[src/rtl/sfc_pkg.sv]
// Shared types, default parameters and helpers for the serial frame capture block.
package sfc_pkg;

  typedef enum logic [1:0] {
    HUNT  = 2'd0,
    DATA  = 2'd1,
    CHECK = 2'd2
  } sfc_state_e;

  localparam int unsigned SFC_WIDTH = 8;
  localparam int unsigned SFC_SYNC_LEN = 4;
  localparam logic [SFC_SYNC_LEN-1:0] SFC_SYNC_PATTERN = 4'b1011;
  localparam int unsigned SFC_MISS_LIMIT = 2;

  // Ceiling log2, floored at 1 so it can always size a vector.
  function automatic int unsigned sfc_clog2(input int unsigned v);
    int unsigned r;
    r = 0;
    while ((64'd1 << r) < 64'(v)) r = r + 1;
    return (r == 0) ? 1 : r;
  endfunction

endpackage

[src/rtl/sync_match.sv]
// Serial history register plus comparator; match reflects the history after the current bit shifts in.
module sync_match
  import sfc_pkg::*;
#(
  parameter int unsigned               SYNC_LEN     = SFC_SYNC_LEN,
  parameter logic [SYNC_LEN-1:0]       SYNC_PATTERN = SFC_SYNC_PATTERN
) (
  input  logic clk,
  input  logic nrst,
  input  logic en,
  input  logic sin,
  output logic match
);

  // The incoming bit completes the window, so only SYNC_LEN-1 past bits are stored.
  logic [SYNC_LEN-2:0] hist_q;
  logic [SYNC_LEN-2:0] hist_d;

  always_comb begin
    hist_d = hist_q;
    if (en) hist_d = (SYNC_LEN-1)'({hist_q, sin});
  end

  always_ff @(posedge clk or negedge nrst) begin
    if (!nrst) hist_q <= '0;
    else       hist_q <= hist_d;
  end

  assign match = ({hist_q, sin} == SYNC_PATTERN);

endmodule

[src/rtl/serial_frame_capture.sv]
// Sync-hunting deframer: finds the sync word, captures MSB-first data words and tracks lock with a flywheel.
module serial_frame_capture
  import sfc_pkg::*;
#(
  parameter int unsigned         WIDTH        = SFC_WIDTH,
  parameter int unsigned         SYNC_LEN     = SFC_SYNC_LEN,
  parameter logic [SYNC_LEN-1:0] SYNC_PATTERN = SYNC_LEN'(SFC_SYNC_PATTERN),
  parameter int unsigned         MISS_LIMIT   = SFC_MISS_LIMIT
) (
  input  logic             clk,
  input  logic             nrst,
  input  logic             en,
  input  logic             sin,
  output logic [WIDTH-1:0] word,
  output logic             word_valid,
  output logic             locked,
  output logic             sync_err
);

  localparam int unsigned BW = sfc_clog2(WIDTH);
  localparam int unsigned SW = sfc_clog2(SYNC_LEN);
  localparam int unsigned MW = sfc_clog2(MISS_LIMIT + 1);

  localparam logic [1:0] ST_HUNT  = 2'(HUNT);
  localparam logic [1:0] ST_DATA  = 2'(DATA);
  localparam logic [1:0] ST_CHECK = 2'(CHECK);

  logic [1:0]       state_q, state_d;
  logic [BW-1:0]    bit_cnt_q, bit_cnt_d;
  logic [SW-1:0]    sync_cnt_q, sync_cnt_d;
  logic [MW-1:0]    miss_cnt_q, miss_cnt_d;
  logic [WIDTH-2:0] data_q, data_d;
  logic [WIDTH-1:0] word_q, word_d;
  logic             word_valid_q, word_valid_d;
  logic             locked_q, locked_d;
  logic             sync_err_q, sync_err_d;
  logic             sync_hit;

  sync_match #(
    .SYNC_LEN    (SYNC_LEN),
    .SYNC_PATTERN(SYNC_PATTERN)
  ) u_sync_match (
    .clk  (clk),
    .nrst (nrst),
    .en   (en),
    .sin  (sin),
    .match(sync_hit)
  );

  always_comb begin
    state_d      = state_q;
    bit_cnt_d    = bit_cnt_q;
    sync_cnt_d   = sync_cnt_q;
    miss_cnt_d   = miss_cnt_q;
    data_d       = data_q;
    word_d       = word_q;
    word_valid_d = 1'b0;
    locked_d     = locked_q;
    sync_err_d   = 1'b0;
    if (en) begin
      case (state_q)
        ST_HUNT: begin
          locked_d = 1'b0;
          if (sync_hit) begin
            state_d   = ST_DATA;
            bit_cnt_d = '0;
          end
        end
        ST_DATA: begin
          // Only the partial word is stored; the final bit is taken straight from sin.
          data_d = (WIDTH-1)'({data_q, sin});
          if (bit_cnt_q == BW'(WIDTH - 1)) begin
            word_d       = {data_q, sin};
            word_valid_d = 1'b1;
            state_d      = ST_CHECK;
            sync_cnt_d   = '0;
          end else begin
            bit_cnt_d = bit_cnt_q + BW'(1);
          end
        end
        ST_CHECK: begin
          if (sync_cnt_q == SW'(SYNC_LEN - 1)) begin
            if (sync_hit) begin
              locked_d   = 1'b1;
              miss_cnt_d = '0;
              state_d    = ST_DATA;
              bit_cnt_d  = '0;
            end else if ((32'(miss_cnt_q) + 32'd1) < MISS_LIMIT) begin
              miss_cnt_d = miss_cnt_q + MW'(1);
              state_d    = ST_DATA;
              bit_cnt_d  = '0;
            end else begin
              locked_d   = 1'b0;
              miss_cnt_d = '0;
              sync_err_d = 1'b1;
              state_d    = ST_HUNT;
            end
          end else begin
            sync_cnt_d = sync_cnt_q + SW'(1);
          end
        end
        default: state_d = ST_HUNT;
      endcase
    end
  end

  always_ff @(posedge clk or negedge nrst) begin
    if (!nrst) begin
      state_q      <= ST_HUNT;
      bit_cnt_q    <= '0;
      sync_cnt_q   <= '0;
      miss_cnt_q   <= '0;
      data_q       <= '0;
      word_q       <= '0;
      word_valid_q <= 1'b0;
      locked_q     <= 1'b0;
      sync_err_q   <= 1'b0;
    end else begin
      state_q      <= state_d;
      bit_cnt_q    <= bit_cnt_d;
      sync_cnt_q   <= sync_cnt_d;
      miss_cnt_q   <= miss_cnt_d;
      data_q       <= data_d;
      word_q       <= word_d;
      word_valid_q <= word_valid_d;
      locked_q     <= locked_d;
      sync_err_q   <= sync_err_d;
    end
  end

  assign word       = word_q;
  assign word_valid = word_valid_q;
  assign locked     = locked_q;
  assign sync_err   = sync_err_q;

endmodule

[config.mk]
export PLATFORM = asap7
export DESIGN_NAME = serial_frame_capture
export DESIGN_NICKNAME = d
export VERILOG_FILES = /design/src/rtl/sfc_pkg.sv /design/src/rtl/sync_match.sv /design/src/rtl/serial_frame_capture.sv
export SDC_FILE = /design/constraint.sdc
export NUM_CORES = 1
export LEC_CHECK = 0
export BUFFER_PORTS_ARGS = -buffer_cell BUFx4_ASAP7_75t_R
export CORE_MARGIN = 1
export CORE_UTILIZATION = 54
export CORNER = BC
export CTS_BUF_LIST = BUFx4_ASAP7_75t_R BUFx8_ASAP7_75t_R
export CTS_CLUSTER_SIZE = 10
export DETAILED_ROUTE_END_ITERATION = 10
export PLACE_DENSITY = 0.79
export SETUP_SLACK_MARGIN = 10.0
export SYNTH_ARGS = -nofsm -noshare
export SYNTH_HDL_FRONTEND = slang
export SYNTH_SLANG_ARGS = --single-unit
[constraint.sdc]
# times in ps, capacitances in fF
create_clock -name clk -period 180 [get_ports clk]
set_input_delay 18 -clock clk [delete_from_list [all_inputs] [get_ports clk]]
set_output_delay 18 -clock clk [all_outputs]
set_load 1 [all_outputs]
==> results of run 1 <==
-- registers in the layout, summed over array words and instances, names as in the netlist --
| name | cells |
|---|---|
| bit_cnt_q | 3 |
| sync_cnt_q | 2 |
| u_sync_match.hist_q | 3 |
| sync_err | 1 |
| miss_cnt_q | 1 |
| word | 8 |
| locked | 1 |
| state_q | 2 |
| data_q | 7 |
| word_valid | 1 |
-- cells by family (layout without fill, tap and decap cells) --
family / Yosys count / count (layout)
compound gates: 36 / 36
buf+inv: 29 / 68
flops: 29 / 29
other cells: 1 / 29
simple gates: 39 / 39
-- metal layers --
layer  up-vias  part of all wire, %  track usage (%)
M2         775                   38            13.84
M7           -                    0                0
M4          12                  7.6            2.434
M1         536                    -                -
M3          77                   51            13.00
M6           0                    0                0
M5           0                  3.0            2.294
-- area by class of cell --
cell class / instances / area share (%)
clock buffer: 7 / 3.261
tie: 29 / 4.809
tap: 44 / 4.865
multi-input combinational: 75 / 28.36
inverter: 26 / 4.975
clock inverter: 1 / 0.2211
sequential: 29 / 41.68
timing repair buffer: 34 / 11.83
-- power by group --
part | leakage, uW | total, uW | switching [uW] | internal, uW
combinational | 0.00941 | 403 | 177 | 227
sequential | 0.00339 | 425 | 68.6 | 356
clock | 0.000718 | 200 | 82.7 | 118
total | 0.0135 | 1030 | 328 | 700
-- cell usage after synthesis --
cell         count
DFFASRHQNx1     29
INVx1           24
AND2x2          12
OA21x2          12
NAND2x1         11
AO21x1           9
AOI21x1          7
AND4x1           5
AND3x1           3
NOR2x1           3
OR3x1            3
OA211x2          2
OAI21x1          2
AO21x2           1
AO221x1          1
AO32x1           1
BUFx12f          1
BUFx2            1
BUFx6f           1
INVx4            1
INVx5            1
OA221x2          1
OR2x6            1
OR4x1            1
TIEHIx1          1
-- per-stage QoR --
stage | utilization, % | worst slack (ps) | instances | cell area [sq um]
6_report | 73.42 | 11.07 | 245 | 26.38
5_1_grt | 73.42 | 8.248 | 245 | 26.38
4_1_cts | 71.31 | 11.72 | 237 | 25.62
3_5_place_dp | 67.21 | 6.972 | 222 | 24.14
3_3_place_gp | 67.21 | 10.86 | 222 | 24.14
2_1_floorplan | - | -0.1569 | 162 | 21.48
-- what timing repair did --
action                                  in CTS  in global routing
pin swaps                                    0                  4
resized for setup                            0                  3
setup buffers                                3                  8
hold buffers                                 4                  0
gates cloned                                 0                  0
endpoints found under the setup margin       1                  2
endpoints found under the hold margin       30                  0
-- final timing paths --
check	cells after the start	slack (ps)	to
worst max-delay path	5	11	bit_cnt_q[1]
worst min-delay path	3	4	u_sync_match.hist_q[1]
worst max register to register	5	11	bit_cnt_q[1]
worst min register to register	1	42	data_q[6]
max in group asynchronous	4	133	sync_err
min in group asynchronous	3	9	u_sync_match.hist_q[0]
-- tightest hold or removal path, cell delays in order --
cell and delay, ps:
BUFx4 19, NAND2x1 7, OA21x2 11
==> results.md, run 1 <==
- Status: completed
- Routability cong.: 0.5110
- Max-Cap Viols: 0
- CP startpoint: u_sync_match.hist_q[0]
- TritonCTS clock tree: done
- Number of routed nets with antenna violations: 0
- Detailed placement HPWL: 237.2 microns
- Static leakage: 0.01352 uW
- Compound-Gate Fraction of Synth Area: 19.24%
- Largest family of logic cells by synthesized area: compound AO/OA/AOI/OAI gates
- Vias: 1400
- P per Cell Area: 38990 nW/um^2
- Crit path capture type: flop
- Power consumption: 1028 uW
- RSZ-0062 raised after global routing: yes
- DRT iter0 DRCs: 23
- Fillers: 187
- CTS buffer count: 5
- Nets@finish: 204
- FMAX: 5920 MHz
- Register clock-pin slew on the reported worst setup and hold paths: 14 ps
- Xor and xnor area share after synthesis: 0%
- Synth Instances: 134
- Worst path cell trace: INVx1 -> AND4x1 -> OA221x2 -> AND4x1 -> AO221x1
- M4 WL: 25 microns
- Share of layout cells above drive strength 1: 37.31%
- Full die area: 65.95 sq um
- Worst hold slack: 3.509 ps
- Global-route wire length before repair: 536 microns
- DRT M2 WL: 124 microns
- Vias per cell: 5.714
- Synth cell types: 25
- Data required, critical path: 206 ps
- Final period util: 93.85%
- Synth warnings: 1
- Crit-path max FO: 5
- WP buf/inv: 1
- Min Tclk post-route: 168.9 ps
- DR pass1 iterations: 2
- R2r startpoint: u_sync_match.hist_q[0]
- Slew of the pin with the lowest slew margin: 44.68 ps
- Max_slew headroom: 86.04%
- Synth area leader: DFFASRHQNx1
- Row cnt: 22
- Storage element area: 10.99 sq um
- Drt wl/cell: 1.343 microns
- Port bufs: 14
- H-Tree Depth: 2
- Final Hold Fails: 0
- Final TNS setup: 0 ps
- Clk_skew: 2.077 ps
- Worst-Skew Late Latency: 40 ps
- Total grt overflow: 0
- # DRC: 0
- Chip height: 8.121 microns
- Largest cells by area after synthesis: DFFASRHQNx1 54%, OA21x2 6.1%, AND2x2 5.2%
- Slowest-stage cell, CP: DFFASRHQNx1
- Multi-input gate area: 7.480 sq um
- Core Region: 35.93 sq um
- Root Buffer: BUFx4
- Clock Sinks: 29
- Vias in the first global route: 1263
- Hold path startpoint: en
- # IOs: 15
- Final WL: 329 microns
- Number of synthesized register bits: 29
- Family with the most delay on the worst path: simple AND/OR/NAND/NOR gates
- Antenna Cells: 0
- M3 routed WL: 169 microns
- Endpoints failing setup: 0
- Largest net degree at the start of global routing: 26
- Clock tree buffer depth: 2
- Type of the worst min-delay path: primary input to flop
- Max Slew Vio Count: 0
- Syn Area/Cell: 0.1510 sq um
- Gr usage total: 6.442%
- Die X: 8.121 microns
- Startpoint types: flop
- Synth top area share: 54.32%
- Critical path type: flop to flop
- Post-Syn Area: 20.24 sq um
- Initial core utilization: 56.33%
- Simple-Gate Fraction of Synth Area: 17.72%
- Sequential share of the synthesized area: 54.32%
- Most frequent cells in the layout: 29 x DFFASRHQNx1, 29 x TIEHIx1, 22 x INVx1, 19 x BUFx4, 16 x BUFx3
- CP dominant cell by count: AND4x1
- Synthesis-to-finish area growth: 30.33%
- Max IR drop VDD: 0.01149 V
- Arr. time, crit path: 195 ps
- Adder-cell share of the synthesized area: 0%
- CP peak stage delay: 47 ps
Note: power is estimated with default switching activity, not from simulation.
==> run 2, diff against run 1 <==
--- a/config.mk
+++ b/config.mk
@@ -7,13 +7,14 @@
 export LEC_CHECK = 0
 export BUFFER_PORTS_ARGS = -buffer_cell BUFx4_ASAP7_75t_R
 export CORE_MARGIN = 1
-export CORE_UTILIZATION = 54
+export CORE_UTILIZATION = 50
 export CORNER = BC
 export CTS_BUF_LIST = BUFx4_ASAP7_75t_R BUFx8_ASAP7_75t_R
 export CTS_CLUSTER_SIZE = 10
 export DETAILED_ROUTE_END_ITERATION = 10
-export PLACE_DENSITY = 0.79
+export PLACE_DENSITY = 0.72
 export SETUP_SLACK_MARGIN = 10.0
+export SKIP_LAST_GASP = 1
 export SYNTH_ARGS = -nofsm -noshare
 export SYNTH_HDL_FRONTEND = slang
 export SYNTH_SLANG_ARGS = --single-unit
==> constraint.sdc (replaced) <==
# times in ps, capacitances in fF
create_clock -name clk -period 210 [get_ports clk]
set_input_delay 21 -clock clk [delete_from_list [all_inputs] [get_ports clk]]
set_output_delay 21 -clock clk [all_outputs]
set_load 1 [all_outputs]
==> results.md, run 2 (synthesis results as in run 1) <==
- Share of layout cells above drive strength 1: 30.05% (-7.3 points)
- Data required, critical path: 238 ps (+32 ps)
- Hold buffer count at CTS: 1 (-3)
- RSZ-0062 raised after global routing: no
- Critical path depth: 6 (+1)
- Core Region: 39.23 sq um (+9.2%)
- Vias per cell: 5.563 (-2.6%)
- Detailed placement HPWL: 228.8 microns (-3.5%)
- R2r startpoint: state_q[1]
- Final TNS setup: 0 ps (unchanged)
- Worst hold slack: -0.2836 ps (-3.793 ps)
- Chip height: 8.361 microns (+3.0%)
- Routability cong.: 0.4751 (-7.0%)
- FMAX: 5633 MHz (-4.8%)
- Gr usage total: 6.322% (-0.12 points)
- Largest net degree at the start of global routing: 30 (+15%)
- Die X: 8.361 microns (+3.0%)
- Root Buffer: BUFx4
- Final period util: 84.54% (-9.3 points)
- P per Cell Area: 34320 nW/um^2 (-12%)
- Max IR drop VDD: 0.007731 V (-33%)
- Final Cell Area: 24.83 sq um (-5.9%)
- DRT iter0 DRCs: 37 (+61%)
- Number of routed nets with antenna violations: 0 (unchanged)
- Family with the most delay on the worst path: simple AND/OR/NAND/NOR gates
- Worst path cell trace: INVx4 -> OR3x1 -> OR2x6 -> INVx5 -> AND2x2 -> AO21x1
- Crit-path max FO: 17 (+12)
- Antenna Cells: 0 (unchanged)
- Clk_skew: 1.929 ps (-0.1485 ps)
- Worst-Skew Late Latency: 40 ps (about the same)
- Slowest-stage cell, CP: DFFASRHQNx1
- Failing checks: negative hold slack
- Synthesis-to-finish area growth: 22.69%
- Max Slew Vio Count: 0 (unchanged)
- Global-route wire length before repair: 545 microns (+1.7%)
- Setup Buffers After CTS: 0 (-3)
- Most frequent cells in the layout: 29 x DFFASRHQNx1, 29 x TIEHIx1, 24 x INVx1, 19 x BUFx4
- Arr. time, crit path: 205 ps (+10 ps)
- Crit path capture type: flop
- Static leakage: 0.01161 uW (-14%)
- Startpoint types: flop
- Row cnt: 23 (+4.5%)
- Type of the worst min-delay path: primary input to async pin
- R2R Setup Slk: 32 ps (+21 ps)
- Vias: 1274 (-9.0%)
- Final WL: 316 microns (-4.0%)
- # IOs: 15 (unchanged)
- Min Tclk post-route: 177.5 ps (+8.604 ps)
- TritonCTS clock tree: done
- Max reg flops: 8 (unchanged)
- Port bufs: 14 (unchanged)
- CP peak stage delay: 62 ps (+15 ps)
- Post-CTS Resized: 0 (unchanged)
- Slew of the pin with the lowest slew margin: 52.54 ps (+7.865 ps)
- WP buf/inv: 2 (+1)
- Nets@finish: 186 (-8.8%)
- CTS buffer count: 5 (unchanged)
- # DRC: 0 (unchanged)
- Clock Sinks: 29 (unchanged)
- Final Hold Fails: 1 (+1)
- Initial core utilization: 51.58% (-4.8 points)
- Vias in the first global route: 1176 (-6.9%)
- Max-Cap Viols: 0 (unchanged)
- H-Tree Depth: 2 (unchanged)
- Status: finished with violations
- Reg2reg path depth: 6 (+1)
- Clock tree buffer depth: 2 (unchanged)
- Register clock-pin slew on the reported worst setup and hold paths: 14 ps (about the same)
- RR Endpoint: word[0]
- Full die area: 69.91 sq um (+6.0%)
- Area post-placement: 23.84 sq um (-1.3%)
- Total grt overflow: 0 (unchanged)
- Endpoints failing setup: 0 (unchanged)
- DR pass1 iterations: 3 (+1)
- Final Util: 63.29% (-10 points)
- Max_slew headroom: 83.58% (-2.5 points)
- Critical path type: flop to flop
- Drt wl/cell: 1.380 microns (+2.8%)
==> run 2: cell types whose count changed in the layout (fill, tap and decap cells not counted) <==
cell | before | now
BUFx2 | 4 | 1
INVx5 | 0 | 1
BUFx3 | 16 | 1
INVx1 | 22 | 24
INVx8 | 1 | 0
INVx2 | 3 | 1
==> run 2: worst register-to-register path, stage by stage (launching register included) <==
cell         delay [ps]
DFFASRHQNx1          62
INVx4                12
OR3x1                25
OR2x6                23
INVx5                14
AND2x2               19
AO21x1               11
==> run 2: per-layer routing <==
metal  routed length (microns)  GRT usage (%)
M2                         115          13.22
M3                         163          12.75
M4                          22          2.420
M5                          14          2.795
M6                           0              0
M7                           0              0
==> run 2: power by group <==
group          switching, uW  internal, uW
clock                   71.9           101
combinational            138           171
sequential              66.3           305
==> run 2: final cells by class <==
type | count | area [sq um]
Sequential cell | 29 | 10.99
Clock buffer | 7 | 0.8602
Clock inverter | 1 | 0.05832
Timing Repair Buffer | 16 | 1.589
Multi-Input combinational cell | 75 | 7.480
Inverter | 26 | 1.239
Fill cell | 198 | 14.41
Tie cell | 29 | 1.268
Tap cell | 46 | 1.341
==> run 2: how the worst max path moves through the flow <==
stage	startpoint	end	slack (ps)
after floorplan	state_q[1]	word[1]	29
after global placement	state_q[1]	word[0]	35
after detailed placement	state_q[1]	word[0]	34
after CTS	state_q[1]	word[0]	32
after global routing	state_q[1]	word[0]	26
final	state_q[1]	word[0]	32
==> run 2: metrics by stage <==
step                hold WS [ps]  setup slack, ps  instances  total power [uW]
global route               1.593            26.48        229             881.4
CTS                        1.569            32.20        229             856.0
floorplan                  4.097            29.12        162             601.8
detailed placement         31.76            34.32        220             683.6
finish                   -0.2836            32.46        229             852.2
global placement           31.36            35.08        220             676.1
==> run 3, diff against run 2 <==
--- a/config.mk
+++ b/config.mk
@@ -5,6 +5,7 @@
 export SDC_FILE = /design/constraint.sdc
 export NUM_CORES = 1
 export LEC_CHECK = 0
+export ABC_AREA = 1
 export BUFFER_PORTS_ARGS = -buffer_cell BUFx4_ASAP7_75t_R
 export CORE_MARGIN = 1
 export CORE_UTILIZATION = 50
@@ -12,7 +13,7 @@
 export CTS_BUF_LIST = BUFx4_ASAP7_75t_R BUFx8_ASAP7_75t_R
 export CTS_CLUSTER_SIZE = 10
 export DETAILED_ROUTE_END_ITERATION = 10
-export PLACE_DENSITY = 0.72
+export PLACE_DENSITY = 0.74
 export SETUP_SLACK_MARGIN = 10.0
 export SKIP_LAST_GASP = 1
 export SYNTH_ARGS = -nofsm -noshare
==> constraint.sdc (replaced) <==
# times in ps, capacitances in fF
create_clock -name clk -period 155 [get_ports clk]
set_input_delay 15.5 -clock clk [delete_from_list [all_inputs] [get_ports clk]]
set_output_delay 15.5 -clock clk [all_outputs]
set_load 1 [all_outputs]
==> results.md, run 3 <==
- Status: finished with violations
- Failing checks: negative setup slack
- Max IR drop VDD: 0.008751 V (+13%)
- R2r startpoint: state_q[0]
- Synth area leader: DFFASRHQNx1
- # IOs: 15 (unchanged)
- Synth cell types: 20 (-20%)
- Async SR Flop Fraction: 100.0% (unchanged)
- DRT iter0 DRCs: 19 (-49%)
- R2R Setup Slk: -6 ps (-38 ps)
- Fillers: 219 (+11%)
- FMAX: 6214 MHz (+10%)
- Worst hold slack: 7.604 ps (+7.888 ps)
- Port bufs: 14 (unchanged)
- Global-route wire length before repair: 614 microns (+13%)
- H-Tree Depth: 2 (unchanged)
- Core Region: 42.69 sq um (+8.8%)
- TritonCTS clock tree: done
- Max_slew headroom: 71.12% (-12 points)
- Chip height: 8.642 microns (+3.4%)
- CP peak stage delay: 54 ps (-8 ps)
- Clk_skew: 2.247 ps (+0.3179 ps)
- Max Slew Vio Count: 0 (unchanged)
- Die X: 8.642 microns (+3.4%)
- Sequential share of the synthesized area: 49.83% (-4.5 points)
- Worst-Skew Late Latency: 40 ps (about the same)
- CTS buffer count: 5 (unchanged)
- Final WL: 361 microns (+14%)
- Top FF cell, synth: DFFASRHQNx1
- Reg2reg path depth: 7 (+1)
- Commonest cells post-synth: 31 x NOR2x1, 29 x DFFASRHQNx1, 28 x INVx1
- Share of layout cells above drive strength 1: 30.42% (+0.36 points)
- Crit path capture type: flop
- Row cnt: 24 (+4.3%)
- Final WS setup: -5.933 ps (-38.40 ps)
- Syn Area/Cell: 0.1379 sq um (-8.7%)
- Top-count cell post-synth: NOR2x1
- Data required, critical path: 182 ps (-56 ps)
- Area post-placement: 27.88 sq um (+17%)
- Final Util: 70.49% (+7.2 points)
- Max-Cap Viols: 0 (unchanged)
- Final Cell Area: 30.09 sq um (+21%)
- DR pass1 iterations: 2 (-1)
- P per Cell Area: 53600 nW/um^2 (+56%)
- WP buf/inv: 2 (unchanged)
- Full die area: 74.68 sq um (+6.8%)
- Final Hold Fails: 0 (-1)
- Type of the worst min-delay path: primary input to flop
- Critical path type: flop to flop
- Initial core utilization: 51.67% (+0.096 points)
- Slew of the pin with the lowest slew margin: 92.43 ps (+39.89 ps)
- CP endpoint: bit_cnt_q[1]
- Register clock-pin slew on the reported worst setup and hold paths: 14 ps (about the same)
- Largest net degree at the start of global routing: 30 (unchanged)
- Number of synthesized register bits: 29 (unchanged)
- Total grt overflow: 0 (unchanged)
- Clock Sinks: 29 (unchanged)
- Max reg flops: 8 (unchanged)
- Arr. time, crit path: 188 ps (-17 ps)
- Endpoints failing setup: 12 (+12)
- Vias per cell: 5.292 (-4.9%)
- Power consumption: 1613 uW (+89%)
- RR Endpoint: bit_cnt_q[1]
- Synth top area share: 49.83% (-4.5 points)
- Min Tclk post-route: 160.9 ps (-16.60 ps)
- Largest cells by area after synthesis: DFFASRHQNx1 50%, NOR2x1 12%, AO21x1 7.1%
- CP startpoint: state_q[0]
- Vias in the first global route: 1493 (+27%)
- Static leakage: 0.01487 uW (+28%)
- Final TNS setup: -39.01 ps (-39.01 ps)
- # DRC: 0 (unchanged)
- Family with the most delay on the worst path: flip-flops
- Root Buffer: BUFx4
- Most frequent cells in the layout: 29 x DFFASRHQNx1, 29 x TIEHIx1, 27 x INVx1, 27 x NOR2x1, 23 x BUFx3
- Antenna Cells: 0 (unchanged)
- RSZ-0062 raised after global routing: yes
- Critical path depth: 7 (+1)
- Synthesis-to-finish area growth: 36.41%
- Synth warnings: 1 (unchanged)
- Worst path cell trace: INVx2 -> BUFx6f -> AOI21x1 -> NOR2x1 -> NOR2x1 -> AOI21x1 -> NOR2x1
- Crit-path max FO: 4 (-13)
- Slowest-stage cell, CP: DFFASRHQNx1
- Nets@finish: 243 (+31%)
- Final period util: 103.8% (+19 points)
- Drt wl/cell: 1.253 microns (-9.2%)
- CP dominant cell by count: NOR2x1
- Post-Syn Area: 22.06 sq um (+9.0%)
- Detailed placement HPWL: 264.7 microns (+16%)
- Gr usage total: 6.334% (+0.012 points)
- Number of routed nets with antenna violations: 0 (unchanged)
- Startpoint types: flop
- Vias: 1524 (+20%)
- Clock tree buffer depth: 2 (unchanged)
- Routability cong.: 0.4944 (+4.1%)
- Synth Instances: 160 (+19%)
==> run 3: area by class of cell <==
cell class | count | area [sq um] | share of cell area [%]
Clock buffer | 6 | 0.6124 | 2.035
Tie cell | 29 | 1.268 | 4.215
Multi-Input combinational cell | 96 | 9.652 | 32.07
Sequential cell | 29 | 10.99 | 36.53
Tap cell | 48 | 1.400 | 4.651
Inverter | 31 | 1.443 | 4.797
Timing Repair Buffer | 47 | 4.607 | 15.31
Clock inverter | 2 | 0.1166 | 0.3876
==> run 3: through the flow <==
stage	instances	setup WS, ps
2_1_floorplan	188	-28.79
3_3_place_gp	269	-3.376
3_5_place_dp	269	-5.573
4_1_cts	284	-5.948
5_1_grt	288	-9.929
6_report	288	-5.933
==> run 3: worst register-to-register path, stage delays in order (launching register included) <==
cell and delay (ps):
DFFASRHQNx1 54, INVx2 15, BUFx6f 17, AOI21x1 15, NOR2x1 11, NOR2x1 16
AOI21x1 10, NOR2x1 8
==> run 3: repair_timing <==
action                     in CTS  in global routing
pin swaps                       4                  3
hold endpoints to repair       31                  1
gates resized for setup         3                  8
hold buffers                    3                  1
setup endpoints to repair      24                 18
setup buffers                   4                  3
==> run 3: cells by family (layout without fill, tap and decap cells) <==
logic type,Yosys count,in the layout,share of synthesized area [%]
flops,29,29,49.83
compound gates,34,34,15.47
simple gates,62,62,26.70
other cells,1,29,0.1983
buf+inv,34,86,7.799
==> run 3: per-layer routing <==
| metal | vias up | routed length [microns] | GRT usage (%) |
|---|---|---|---|
| M1 | 616 | - | - |
| M2 | 824 | 132 | 12.84 |
| M3 | 67 | 190 | 13.17 |
| M4 | 17 | 27 | 2.831 |
| M5 | 0 | 10 | 1.995 |
| M6 | 0 | 0 | 0 |
| M7 | - | 0 | 0 |
==> run 3: worst min path at each step <==
stage	cells past startpoint	end	start
4_1_cts	2	u_sync_match.hist_q[0]	en
3_5_place_dp	1	locked	nrst
5_1_grt	3	word[0]	sin
3_3_place_gp	1	locked	nrst
2_1_floorplan	0	bit_cnt_q[0]	nrst
6_report	3	word[0]	sin
==> run 3: report_power, final <==
part	total, uW	internal [uW]	switching, uW
clock network	194	96.2	98.2
logic	892	452	440
registers	527	431	95.8
